**src/rtl/zoctal_ram_cfg_seq.sv**
```systemverilog
`default_nettype none
// ----------------------------------------------------------------------------
// zoctal_ram_cfg_seq : writes each Octal RAM mode register from a parameter
//                      table, reads it back and checks it under a mask.
// Revision: 1.0
// ----------------------------------------------------------------------------
module zoctal_ram_cfg_seq #(
   parameter int                    NUM_REGS   = 4,
   parameter logic [8*NUM_REGS-1:0] CFG_ADDR   = 32'h08060400,
   parameter logic [8*NUM_REGS-1:0] CFG_DATA   = 32'h00F04008,
   parameter logic [8*NUM_REGS-1:0] CFG_MASK   = 32'hFF00FFFF,
   parameter bit                    VERIFY_EN  = 1'b1,
   parameter int                    MAX_RETRY  = 3,
   parameter int                    RD_TIMEOUT = 255
) (
   input  logic       iClk,
   input  logic       iRst,
   input  logic       iStart,
   output logic       oReqValid,
   input  logic       iReqReady,
   output logic       oReqWr,
   output logic [7:0] oReqAddr,
   output logic [7:0] oReqData,
   input  logic       iRdValid,
   input  logic [7:0] iRdData,
   output logic       oBusy,
   output logic       oDone,
   output logic       oErr,
   output logic [3:0] oErrIdx,
   output logic [2:0] oRetryCnt
);

   localparam logic [3:0] LAST_IDX  = 4'(NUM_REGS - 1);
   localparam logic [2:0] RETRY_MAX = 3'(MAX_RETRY);
   localparam logic [7:0] TMO_MAX   = 8'(RD_TIMEOUT);

   typedef enum logic [2:0] {
      S_IDLE    = 3'd0,
      S_WR_REQ  = 3'd1,
      S_RD_REQ  = 3'd2,
      S_RD_WAIT = 3'd3,
      S_NEXT    = 3'd4,
      S_DONE    = 3'd5,
      S_FAIL    = 3'd6
   } state_t;

   state_t     state;
   logic [3:0] idx;
   logic [7:0] tmo;

   // Table is always 16 deep so a 4-bit index never runs off the end.
   logic [7:0] tbl_addr [16];
   logic [7:0] tbl_data [16];
   logic [7:0] tbl_mask [16];

   for (genvar i = 0; i < 16; i++) begin : g_tbl
      if (i < NUM_REGS) begin : g_used
         assign tbl_addr[i] = CFG_ADDR[8*i +: 8];
         assign tbl_data[i] = CFG_DATA[8*i +: 8];
         assign tbl_mask[i] = CFG_MASK[8*i +: 8];
      end else begin : g_unused
         assign tbl_addr[i] = 8'h00;
         assign tbl_data[i] = 8'h00;
         assign tbl_mask[i] = 8'h00;
      end
   end

   logic [3:0] idx_nxt;
   logic [2:0] attempts_inc;
   logic       mismatch;

   always_comb begin
      idx_nxt      = (idx == 4'hF) ? idx : idx + 4'd1;
      attempts_inc = (oRetryCnt == 3'd7) ? oRetryCnt : oRetryCnt + 3'd1;
      mismatch     = |((iRdData ^ tbl_data[idx]) & tbl_mask[idx]);
   end

   always_ff @(posedge iClk) begin
      if (iRst) begin
         state     <= S_IDLE;
         idx       <= 4'd0;
         tmo       <= 8'd0;
         oReqValid <= 1'b0;
         oReqWr    <= 1'b0;
         oReqAddr  <= 8'h00;
         oReqData  <= 8'h00;
         oBusy     <= 1'b0;
         oDone     <= 1'b0;
         oErr      <= 1'b0;
         oErrIdx   <= 4'd0;
         oRetryCnt <= 3'd0;
      end else begin
         oDone <= 1'b0;
         unique case (state)
            S_IDLE: begin
               if (iStart) begin
                  idx       <= 4'd0;
                  oRetryCnt <= 3'd0;
                  oErr      <= 1'b0;
                  oErrIdx   <= 4'd0;
                  oBusy     <= 1'b1;
                  oReqValid <= 1'b1;
                  oReqWr    <= 1'b1;
                  oReqAddr  <= tbl_addr[0];
                  oReqData  <= tbl_data[0];
                  state     <= S_WR_REQ;
               end
            end
            S_WR_REQ: begin
               if (iReqReady) begin
                  if (VERIFY_EN) begin
                     oReqWr   <= 1'b0;
                     oReqData <= 8'h00;
                     state    <= S_RD_REQ;
                  end else begin
                     oReqValid <= 1'b0;
                     state     <= S_NEXT;
                  end
               end
            end
            S_RD_REQ: begin
               if (iReqReady) begin
                  oReqValid <= 1'b0;
                  tmo       <= 8'd0;
                  state     <= S_RD_WAIT;
               end
            end
            S_RD_WAIT: begin
               // Data wins over the timeout when both land in the same cycle.
               if (iRdValid && !mismatch) begin
                  state <= S_NEXT;
               end else if (iRdValid || tmo == TMO_MAX) begin
                  oRetryCnt <= attempts_inc;
                  if (attempts_inc < RETRY_MAX) begin
                     oReqValid <= 1'b1;
                     oReqWr    <= 1'b1;
                     oReqAddr  <= tbl_addr[idx];
                     oReqData  <= tbl_data[idx];
                     state     <= S_WR_REQ;
                  end else begin
                     state <= S_FAIL;
                  end
               end else begin
                  tmo <= tmo + 8'd1;
               end
            end
            S_NEXT: begin
               oRetryCnt <= 3'd0;
               if (idx == LAST_IDX) begin
                  oDone <= 1'b1;
                  state <= S_DONE;
               end else begin
                  idx       <= idx_nxt;
                  oReqValid <= 1'b1;
                  oReqWr    <= 1'b1;
                  oReqAddr  <= tbl_addr[idx_nxt];
                  oReqData  <= tbl_data[idx_nxt];
                  state     <= S_WR_REQ;
               end
            end
            S_DONE: begin
               oBusy <= 1'b0;
               state <= S_IDLE;
            end
            S_FAIL: begin
               oErr      <= 1'b1;
               oErrIdx   <= idx;
               oRetryCnt <= RETRY_MAX;
               oBusy     <= 1'b0;
               state     <= S_IDLE;
            end
            default: begin
               state <= S_IDLE;
            end
         endcase
      end
   end

endmodule
`default_nettype wire
```
**config.mk**
```make
export PLATFORM = ihp-sg13g2
export DESIGN_NAME = zoctal_ram_cfg_seq
export DESIGN_NICKNAME = d
export VERILOG_FILES = /design/src/rtl/zoctal_ram_cfg_seq.sv
export SDC_FILE = /design/constraint.sdc
export NUM_CORES = 1
export LEC_CHECK = 0
export BUFFER_PORTS_ARGS = -buffer_cell sg13g2_buf_4
export CORE_MARGIN = 20
export CORE_UTILIZATION = 51
export CTS_CLUSTER_SIZE = 8
export DETAILED_ROUTE_END_ITERATION = 10
export HOLD_SLACK_MARGIN = 0.08
export PLACE_DENSITY = 0.78
export SYNTH_ARGS = -nofsm -noshare
export SYNTH_HDL_FRONTEND = slang
export SYNTH_SLANG_ARGS = --single-unit
```
**constraint.sdc**
```tcl
create_clock -name iClk -period 1.3 [get_ports iClk]
set_input_delay 0.065 -clock iClk [delete_from_list [all_inputs] [get_ports iClk]]
set_output_delay 0.065 -clock iClk [all_outputs]
set_load 0.02 [all_outputs]
```
==> run metrics, run 1 <==
Peak VDD IR 4980 uV; final setup vio count 0; status finished clean; clock tree from TritonCTS built; sequential power share 63.8%; clock network latency to the later pin of the worst-skew pair 0.22 ns; Total GRT Usage 6.68%; maximum root-to-sink buffer count 2; critical path required time 1.41 ns; cell-by-cell listing of the critical path and4_1 > nand4_1 > and2_2 > a21oi_1 > and2_1 > mux2_1; Clk network pwr share 23.7%; delay contributed by the slowest stage of the critical path 0.20 ns; switching share of total power 19.4%; Critical Path Slowest Stage Cell sg13g2_dfrbpq_1; height of the chip 124 um; H-tree depth reported by CTS 3; Via density 5.47; final worst clock skew 0.00537 ns; Chip Width 124 um; Int Pwr 1790 uW; via count of the first global-routing pass 1988; crit-path max FO 7; Initial Util 54.5%; endpoint type of the worst setup path flip-flop; total wirelength of the detailed-routed design 7.11 mm; Synth Cell Area 3630 sq um; CTS root buffer sg13g2_buf_4; largest cells by area after synthesis sg13g2_dfrbpq_1 45%, sg13g2_a21oi_1 7.7%, sg13g2_nor2_1 5.2%; post-synthesis instance total 254; weighted congestion at the end of routability-driven global placement 0.542; count of hold-fix buffers inserted at cts 0; die area 15500 sq um; ANT nets after route 0; sequential area share after synthesis 44.5%; combinational fraction of design power 12.6%; power per standard cell area 479 nW/um^2; critical path buffer and inverter count 0; Avg WL per Cell 19.9 um; average instance area after synthesis 14.3 sq um; fraction of synthesized cell area taken by the top area cell type 44.5%; Slew @ Worst Pin 0.221 ns; share of final-layout standard cells stronger than drive strength 1 15.1%; core region area 6670 sq um; post-detailed-route DRC marker count 0; count of inserted tapcells 0; pin count of the biggest net entering global routing 9; portion of the clock cycle consumed by the worst path in the final layout 92.3%; max-cap violations 0; cell family with the largest share of critical-path delay simple AND/OR/NAND/NOR gates; Yosys Warn Count 1; Final Max Tran Viols 0; reported net switching power 432 uW; post-synth cell types 32; clock sink total 33; maximum achievable frequency 833 MHz; total via count in the routed design 1959; number of fill cells in the layout 342; setup repair after global routing missed its margin no; worst min-delay path class input pin to flip-flop; data arrival time of the critical path 1.31 ns; TNS Setup 0 ns; max-fanout violation count 0; fraction of the core area covered by cells at the end of the flow 69.7%; Worst Setup Start Kind flip-flop; Synth area leader sg13g2_dfrbpq_1; Antenna Cells 0; clock transition at the registers of the reported paths 0.04 ns; Area growth, synth to finish 27.9%; # port buffers 32; detailed-routing iteration count for the pre-antenna-repair pass 4; Detailed Route Iter0 Violations 98; I/O pin count 41; hold violation total from the final report 0; minimum period implied by the final worst setup slack 1.20 ns; first-pass GRT wire length 11.7 mm; #FFs+latches synth 33; normalized max-slew margin 91.2%; static leakage power 0.148 uW; number of CTS-inserted buffers 9; leftover overflow at the end of global routing 0; # rows 21; Final HPWL DP 5.80 mm; number of antenna violations at the first check in global routing 0; Setup CP Type flip-flop to flip-flop; post-layout net count 366
cell type report:
class | count | area, sq um | area share, %
clock inverter | 7 | 38.1 | 0.820
multi-input combinational | 176 | 1690 | 36.4
sequential | 33 | 1620 | 34.8
inverter | 21 | 116 | 2.50
tie | 41 | 298 | 6.40
clock buffer | 9 | 131 | 2.81
timing repair buffer | 71 | 755 | 16.2
flip-flops by register name, indices dropped and copies added, names as in the netlist:
name       flops
oDone          1
oErr           1
oBusy          1
oRetryCnt      3
oReqValid      1
oReqWr         1
state          3
tmo            8
oErrIdx        4
oReqData       3
idx            4
oReqAddr       3
through the flow:
step / hold slack, ns / setup slack, ns / total power (uW) / cell area [sq um] / std cells
final: 0.108 / 0.100 / 2230 / 4650 / 358
after global routing: 0.0952 / 0.0225 / 2310 / 4650 / 358
after CTS: 0.0999 / 0.00499 / 2230 / 4610 / 356
after detailed placement: 0.290 / 0.0200 / 1700 / 4450 / 340
after global placement: 0.294 / 0.0182 / 1700 / 4450 / 340
after floorplan: 0.236 / 0.0327 / 1610 / 3920 / 293
cell families (layout without fill, tap and decap cells):
group | count (synthesis) | count (layout) | synth area share [%]
AND/OR/NAND/NOR | 107 | 107 | 26.7
other | 2 | 41 | 0.400
AO/OA/AOI/OAI | 65 | 65 | 17.6
flip-flops | 33 | 33 | 44.5
multiplexers | 4 | 4 | 2.00
buffers and inverters | 43 | 108 | 8.79
routing by layer:
layer / track usage, % / routed length, um
Metal2: 16.4 / 3640
Metal3: 11.0 / 3290
Metal4: 0 / 172
Metal5: 0 / 0
power by group through the flow:
stage               clock network, uW  logic, uW  registers [uW]
detailed placement                  0        268            1440
CTS                               539        270            1420
finish                            527        279            1420
floorplan                           0        168            1450
global route                      579        308            1420
global placement                    0        267            1430
synth_stat cells:
cell / instances
sg13g2_and2_1: 5
sg13g2_a21oi_2: 2
sg13g2_nand4_1: 4
sg13g2_nor2_1: 26
sg13g2_nand2b_1: 10
sg13g2_nor2b_2: 1
sg13g2_dfrbpq_1: 33
sg13g2_nand2_1: 15
sg13g2_nor3_1: 11
sg13g2_nand3_1: 8
sg13g2_or2_1: 2
sg13g2_nor2_2: 2
sg13g2_buf_8: 2
sg13g2_buf_1: 17
sg13g2_tiehi: 1
sg13g2_inv_1: 20
sg13g2_a221oi_1: 3
sg13g2_and4_1: 1
sg13g2_nor4_1: 5
sg13g2_nor2b_1: 6
sg13g2_or3_1: 2
sg13g2_a22oi_1: 5
sg13g2_a21oi_1: 31
sg13g2_buf_4: 1
sg13g2_mux2_1: 4
sg13g2_o21ai_1: 20
sg13g2_buf_2: 2
sg13g2_nand3b_1: 7
sg13g2_inv_2: 1
sg13g2_or4_1: 2
sg13g2_tielo: 1
sg13g2_a21o_1: 4
cell usage in the layout, fill, tap and decap left out, types with 6 or more instances in the layout:
cell,count
sg13g2_inv_1,27
sg13g2_nor2_1,25
sg13g2_buf_4,41
sg13g2_buf_1,35
sg13g2_nor3_1,11
sg13g2_nor2b_1,6
sg13g2_nand3_1,8
sg13g2_tiehi,33
sg13g2_o21ai_1,20
sg13g2_tielo,8
sg13g2_nand3b_1,7
sg13g2_nand2_1,15
sg13g2_nand2b_1,10
sg13g2_dfrbpq_1,33
sg13g2_a21oi_1,30
timing repair:
action / 4_1_cts / 5_1_grt
gates resized for setup: 0 / 6
setup buffers: 0 / 2
endpoints found under the setup margin: 0 / 16
endpoints found under the hold margin: 0 / 0
worst min-delay path, delay by kind of cell:
family        cells  cell delay, ns
buf+inv           1            0.08
simple gates      1            0.05
mux               1            0.11
final timing paths:
| path | from | end | slack [ns] | cells past startpoint |
|---|---|---|---|---|
| setup / recovery | tmo[1] | oRetryCnt[1] | 0.10 | 6 |
| hold / removal | iRst | oReqData[3] | 0.11 | 3 |
| setup reg to reg | tmo[1] | oRetryCnt[1] | 0.10 | 6 |
| hold reg to reg | oReqValid | oReqValid | 0.30 | 2 |
Power figures use the tool's default switching activity.
==> run 2: changes to the inputs <==
Settings changed: CELL_PAD_IN_SITES_DETAIL_PLACEMENT set to 1, CELL_PAD_IN_SITES_GLOBAL_PLACEMENT set to 2, CORE_UTILIZATION 51 to 33, CTS_BUF_LIST set to sg13g2_buf_2 sg13g2_buf_4 sg13g2_buf_8, PLACE_DENSITY 0.78 to unset, PLACE_DENSITY_LB_ADDON set to 0.1.
==> run 2 against run 1 <==
- final cell count did not move
- sequential share of layout area fell by 0.16 points
- sequential power barely moved
- via count fell by 2.7%
- non-clock buffer count did not move
- maximum frequency fell by 0.80%
- flip-flop and latch count did not move
- utilization fell by 26 points
- global-route usage fell by 0.99 points
- first-iteration DRC count fell by 44%
- setup slack got worse by 0.0097 ns
- clock power rose by 3%
- largest cell class unchanged
- highest routed layer unchanged
==> run metrics, run 2 (synthesized netlist as in run 1, its figures left out) <==
worst min-delay path class input pin to flip-flop; reported net switching power 455 uW; Slew @ Worst Pin 0.287 ns; first-pass GRT wire length 13.3 mm; Final Max Tran Viols 0; start of the worst register-to-register path state[1]; hold violation total from the final report 0; data arrival time of the critical path 1.31 ns; endpoint type of the worst setup path flip-flop; CP dominant cell by count sg13g2_buf_2; number of antenna violations at the first check in global routing 0; pin count of the biggest net entering global routing 9; commonest cells after routing, fill and taps aside 42 x sg13g2_buf_4, 33 x sg13g2_tiehi, 32 x sg13g2_dfrbpq_1; Top reg by flops tmo; Avg WL per Cell 23.2 um; area occupied by multi-input gates 1690 sq um; normalized max-slew margin 88.5%; via count of the first global-routing pass 2099; switching share of total power 20.1%; Int Pwr 1800 uW; Clk network pwr share 24.0%; post-layout power 2260 uW; non-filler cells in the finished layout 358; power per standard cell area 484 nW/um^2; Initial Util 34.0%; height of the chip 145 um; post-place setup slack 0.0404 ns; Antenna Cells 0; TNS Setup 0 ns; die area 21000 sq um; Metal4 WL post-DR 46 um; weighted congestion at the end of routability-driven global placement 0.532; final cell area excluding filler cells 4670 sq um; count of inserted tapcells 0; share of final-layout standard cells stronger than drive strength 1 16.2%; Chip Width 145 um; Metal3 Wirelength 3.76 mm; clock sink total 33; Setup CP Type flip-flop to flip-flop; Peak VDD IR 4990 uV; dpl cells 340; status finished clean; number of fill cells in the layout 801; final worst clock skew 0.00551 ns; max FFs per register 8; count of hold-fix buffers inserted at cts 0; total via count in the routed design 1906; Detailed Route Iter0 Violations 55; portion of the clock cycle consumed by the worst path in the final layout 93.0%; # port buffers 32; area of all sequential standard cells 1620 sq um; maximum achievable frequency 827 MHz; DP Area 4460 sq um; Largest regs tmo: 8 flops, idx: 4 flops, oErrIdx: 4 flops; H-tree depth reported by CTS 3; ANT nets after route 0; setup repair after global routing missed its margin no; Via density 5.32; Worst Setup Start Kind flip-flop; Routed Metal2 length 4.51 mm; clock tree from TritonCTS built; clock transition at the registers of the reported paths 0.04 ns; max-cap violations 0; post-layout net count 366; detailed-routing iteration count for the pre-antenna-repair pass 4; number of CTS-inserted buffers 9; max-fanout violation count 0; maximum root-to-sink buffer count 2; clock network latency to the later pin of the worst-skew pair 0.23 ns; post-detailed-route DRC marker count 0; critical path buffer and inverter count 3; # rows 27; total wirelength of the detailed-routed design 8.32 mm; Final HPWL DP 6.71 mm; crit-path max FO 7; Final Worst Setup Slack 0.0905 ns; leading cell type in the layout, fill and taps excluded sg13g2_buf_4; combinational fraction of design power 13.2%; leftover overflow at the end of global routing 0; core region area 10700 sq um; hold path startpoint iRst; Total GRT Usage 5.69%; minimum period implied by the final worst setup slack 1.21 ns; CTS root buffer sg13g2_buf_4; worst setup path start state[1]; Area growth, synth to finish 28.7%; cell family with the largest share of critical-path delay buffers and inverters; I/O pin count 41; delay contributed by the slowest stage of the critical path 0.23 ns; critical path required time 1.40 ns; cell-by-cell listing of the critical path nand3b_1 > buf_2 > nor2_2 > buf_2 > a21oi_2 > buf_4 > o21ai_1 > a21oi_1; sequential power share 62.9%; final setup vio count 0; Critical Path Slowest Stage Cell sg13g2_dfrbpq_1; static leakage power 0.361 uW
run 2: cell types whose count changed in the layout (fill, tap and decap cells not counted):
cell	previous run	this run
sg13g2_dfrbpq_1	33	32
sg13g2_buf_1	35	31
sg13g2_buf_4	41	42
sg13g2_dfrbpq_2	0	1
sg13g2_inv_2	1	0
sg13g2_buf_8	0	1
sg13g2_a21oi_2	3	2
sg13g2_inv_4	0	1
sg13g2_buf_2	4	6
sg13g2_a21oi_1	30	31
run 2: worst paths after layout:
| check | to | slack [ns] | cells past startpoint |
|---|---|---|---|
| min | state[0] | 0.11 | 3 |
| max reg2reg | tmo[1] | 0.09 | 8 |
| max | tmo[1] | 0.09 | 8 |
| min reg2reg | oReqData[6] | 0.31 | 2 |
run 2: repair_timing:
item | in CTS | in global routing
resized for setup | 0 | 6
endpoints found under the setup margin | 0 | 18
setup buffers | 0 | 2
run 2: metrics by stage:
stage / hold WS, ns / utilization [%]
finish: 0.112 / 43.8
detailed placement: 0.299 / 41.8
floorplan: 0.236 / -
global route: 0.118 / 43.8
global placement: 0.297 / 41.8
CTS: 0.109 / 43.3
run 2: worst reg2reg max path, stage by stage (launching register included):
cell and delay, ns:
sg13g2_dfrbpq_1 0.23, sg13g2_nand3b_1 0.14, sg13g2_buf_2 0.14, sg13g2_nor2_2 0.06, sg13g2_buf_2 0.14, sg13g2_a21oi_2 0.08, sg13g2_buf_4 0.10, sg13g2_o21ai_1 0.11
sg13g2_a21oi_1 0.09
run 2: power by group through the flow:
stage                     Clock, uW  Sequential, uW  Combinational (uW)
final                           542            1420                 298
after CTS                       567            1420                 288
after global placement            0            1440                 284
after global routing            614            1420                 331
after detailed placement          0            1440                 286
after floorplan                   0            1450                 168
run 2: per-layer routing:
metal	vias up	global-route usage, %	part of all wire [%]
Metal5	-	0	0
Metal4	0	0	0.55
Metal3	13	9.13	45
Metal2	834	14.2	54
Metal1	1059	-	-
run 2: layout make-up:
cell class,instances,area share (%)
clock buffers,9,2.80
tie cells,41,6.37
multi-input cells,176,36.1
flip-flops and latches,33,34.6
inverters,21,2.56
repair buffers,71,16.7
clock inverters,7,0.815
==> run 3: changes to the inputs <==
Settings changed: CAP_MARGIN set to 20, REMOVE_ABC_BUFFERS set to 1.
==> run 3 against run 2 <==
- flip-flop and latch count stayed put
- clock power is 3% higher
- via count is 6.0% higher
- largest cell class unchanged
- final cell count is 3.9% higher
- highest routed layer unchanged
- final area is 2.3% higher
- largest power group unchanged
==> run metrics, run 3 (synthesized netlist as in run 1, its figures left out) <==
clock sink total 33; hold path startpoint iRdValid; power per standard cell area 475 nW/um^2; Antenna Cells 0; portion of the clock cycle consumed by the worst path in the final layout 95.1%; weighted congestion at the end of routability-driven global placement 0.530; Avg WL per Cell 23.1 um; number of antenna violations at the first check in global routing 0; Worst Hold Margin 0.115 ns; Via density 5.43; Total GRT Usage 5.96%; Largest regs tmo: 8 flops, idx: 4 flops, oErrIdx: 4 flops; commonest cells after routing, fill and taps aside 43 x sg13g2_buf_4, 42 x sg13g2_buf_1, 33 x sg13g2_dfrbpq_1, 33 x sg13g2_tiehi, 29 x sg13g2_a21oi_1; sequential power share 62.4%; minimum period implied by the final worst setup slack 1.24 ns; detailed-routing iteration count for the pre-antenna-repair pass 4; endpoint type of the worst setup path flip-flop; start of the worst register-to-register path tmo[1]; count of inserted tapcells 0; Final HPWL DP 6.96 mm; post-layout power 2270 uW; static leakage power 0.352 uW; R2R depth 6; maximum root-to-sink buffer count 2; Setup CP Type flip-flop to flip-flop; hold violation total from the final report 0; Metal4 WL post-DR 12 um; Chip Width 145 um; Area growth, synth to finish 31.6%; # rows 27; maximum achievable frequency 809 MHz; max-cap violations 0; worst min-delay path class input pin to flip-flop; combinational fraction of design power 13.1%; Crit Reg-Reg Endpoint oRetryCnt[1]; max-fanout violation count 0; Initial Util 34.0%; Final Max Tran Viols 0; slack of the worst reg-to-reg path 0.06 ns; number of CTS-inserted buffers 9; I/O pin count 41; pin count of the biggest net entering global routing 9; share of final-layout standard cells stronger than drive strength 1 16.1%; ANT nets after route 0; normalized max-slew margin 90.5%; core region area 10700 sq um; leading cell type in the layout, fill and taps excluded sg13g2_buf_4; clock tree from TritonCTS built; total via count in the routed design 2020; clock transition at the registers of the reported paths 0.05 ns; crit-path max FO 4; Top reg by flops tmo; via count of the first global-routing pass 2207; post-detailed-route DRC marker count 0; number of fill cells in the layout 805; fraction of the core area covered by cells at the end of the flow 44.8%; final setup vio count 0; first-pass GRT wire length 14.0 mm; Worst Hold Endpoint state[1]; max FFs per register 8; Clk network pwr share 24.5%; Metal3 Wirelength 3.78 mm; switching share of total power 20.7%; Routed Metal2 length 4.82 mm; post-layout net count 380; H-tree depth reported by CTS 3; Peak VDD IR 4850 uV; final worst clock skew 0.00883 ns; data arrival time of the critical path 1.35 ns; reported net switching power 470 uW; leftover overflow at the end of global routing 0; clock network latency to the later pin of the worst-skew pair 0.24 ns; status finished clean; Worst Setup Start Kind flip-flop; Int Pwr 1800 uW; height of the chip 145 um; critical path required time 1.42 ns; Detailed Route Iter0 Violations 92; # port buffers 32; Slew @ Worst Pin 0.238 ns; die area 21000 sq um; CTS root buffer sg13g2_buf_4; cell depth of the worst min-delay path 4; total wirelength of the detailed-routed design 8.61 mm
==> run 3: final cells by class <==
type                       instances  area [sq um]  area share, %
sequential                        33          1620           33.8
tie                               41           298           6.22
timing repair buffer              85           887           18.6
inverter                          21           116           2.43
multi-input combinational        176          1690           35.4
clock buffer                       9           131           2.73
clock inverter                     7          38.1          0.797
==> run 3: routing by layer <==
metal   global-route usage, %  part of all wire, %  vias to the layer above
Metal5                      0                    0                        -
Metal3                   9.23                   44                        6
Metal2                   15.3                   56                      932
Metal4                      0                 0.14                        0
Metal1                      -                    -                     1082
==> run 3: power groups by stage <==
stage | clock [uW] | combinational, uW | sequential (uW)
6_report | 556 | 298 | 1420
5_1_grt | 633 | 331 | 1420
4_1_cts | 582 | 293 | 1420
3_5_place_dp | 0 | 288 | 1440
3_3_place_gp | 0 | 288 | 1440
2_1_floorplan | 0 | 141 | 1450
==> run 3: worst max-delay path by stage <==
stage | slack [ns] | endpoint | cells after the start | from
after global placement | 0.003 | tmo[2] | 8 | state[2]
after detailed placement | -0.009 | tmo[5] | 8 | state[0]
after CTS | 0.003 | state[0] | 7 | tmo[1]
after global routing | -0.01 | oReqAddr[1] | 9 | state[2]
after floorplan | -0.15 | oReqData[3] | 6 | state[2]
final | 0.06 | oRetryCnt[1] | 6 | tmo[1]
==> run 3: critical path, stage by stage (launching register included) <==
cell,delay [ns]
sg13g2_dfrbpq_1,0.21
sg13g2_and4_1,0.18
sg13g2_nand4_1,0.16
sg13g2_and2_2,0.16
sg13g2_a21oi_1,0.07
sg13g2_and2_1,0.16
sg13g2_mux2_1,0.18
==> run 3: stage by stage <==
step                      setup TNS (ns)  area [sq um]  setup WS [ns]  cells
final                                  0          4780         0.0643    372
after global routing             -0.0253          4780        -0.0133    372
after detailed placement         -0.0163          4550       -0.00941    352
after CTS                              0          4740        0.00318    370
after floorplan                    -1.25          3710         -0.150    271
after global placement                 0          4550        0.00338    352
==> run 3: repair_timing <==
action,4_1_cts,5_1_grt
endpoints found under the hold margin,2,0
pin swaps,1,3
hold buffers,1,0
setup buffers,1,2
gates cloned,0,0
endpoints found under the setup margin,6,17
resized for setup,0,8
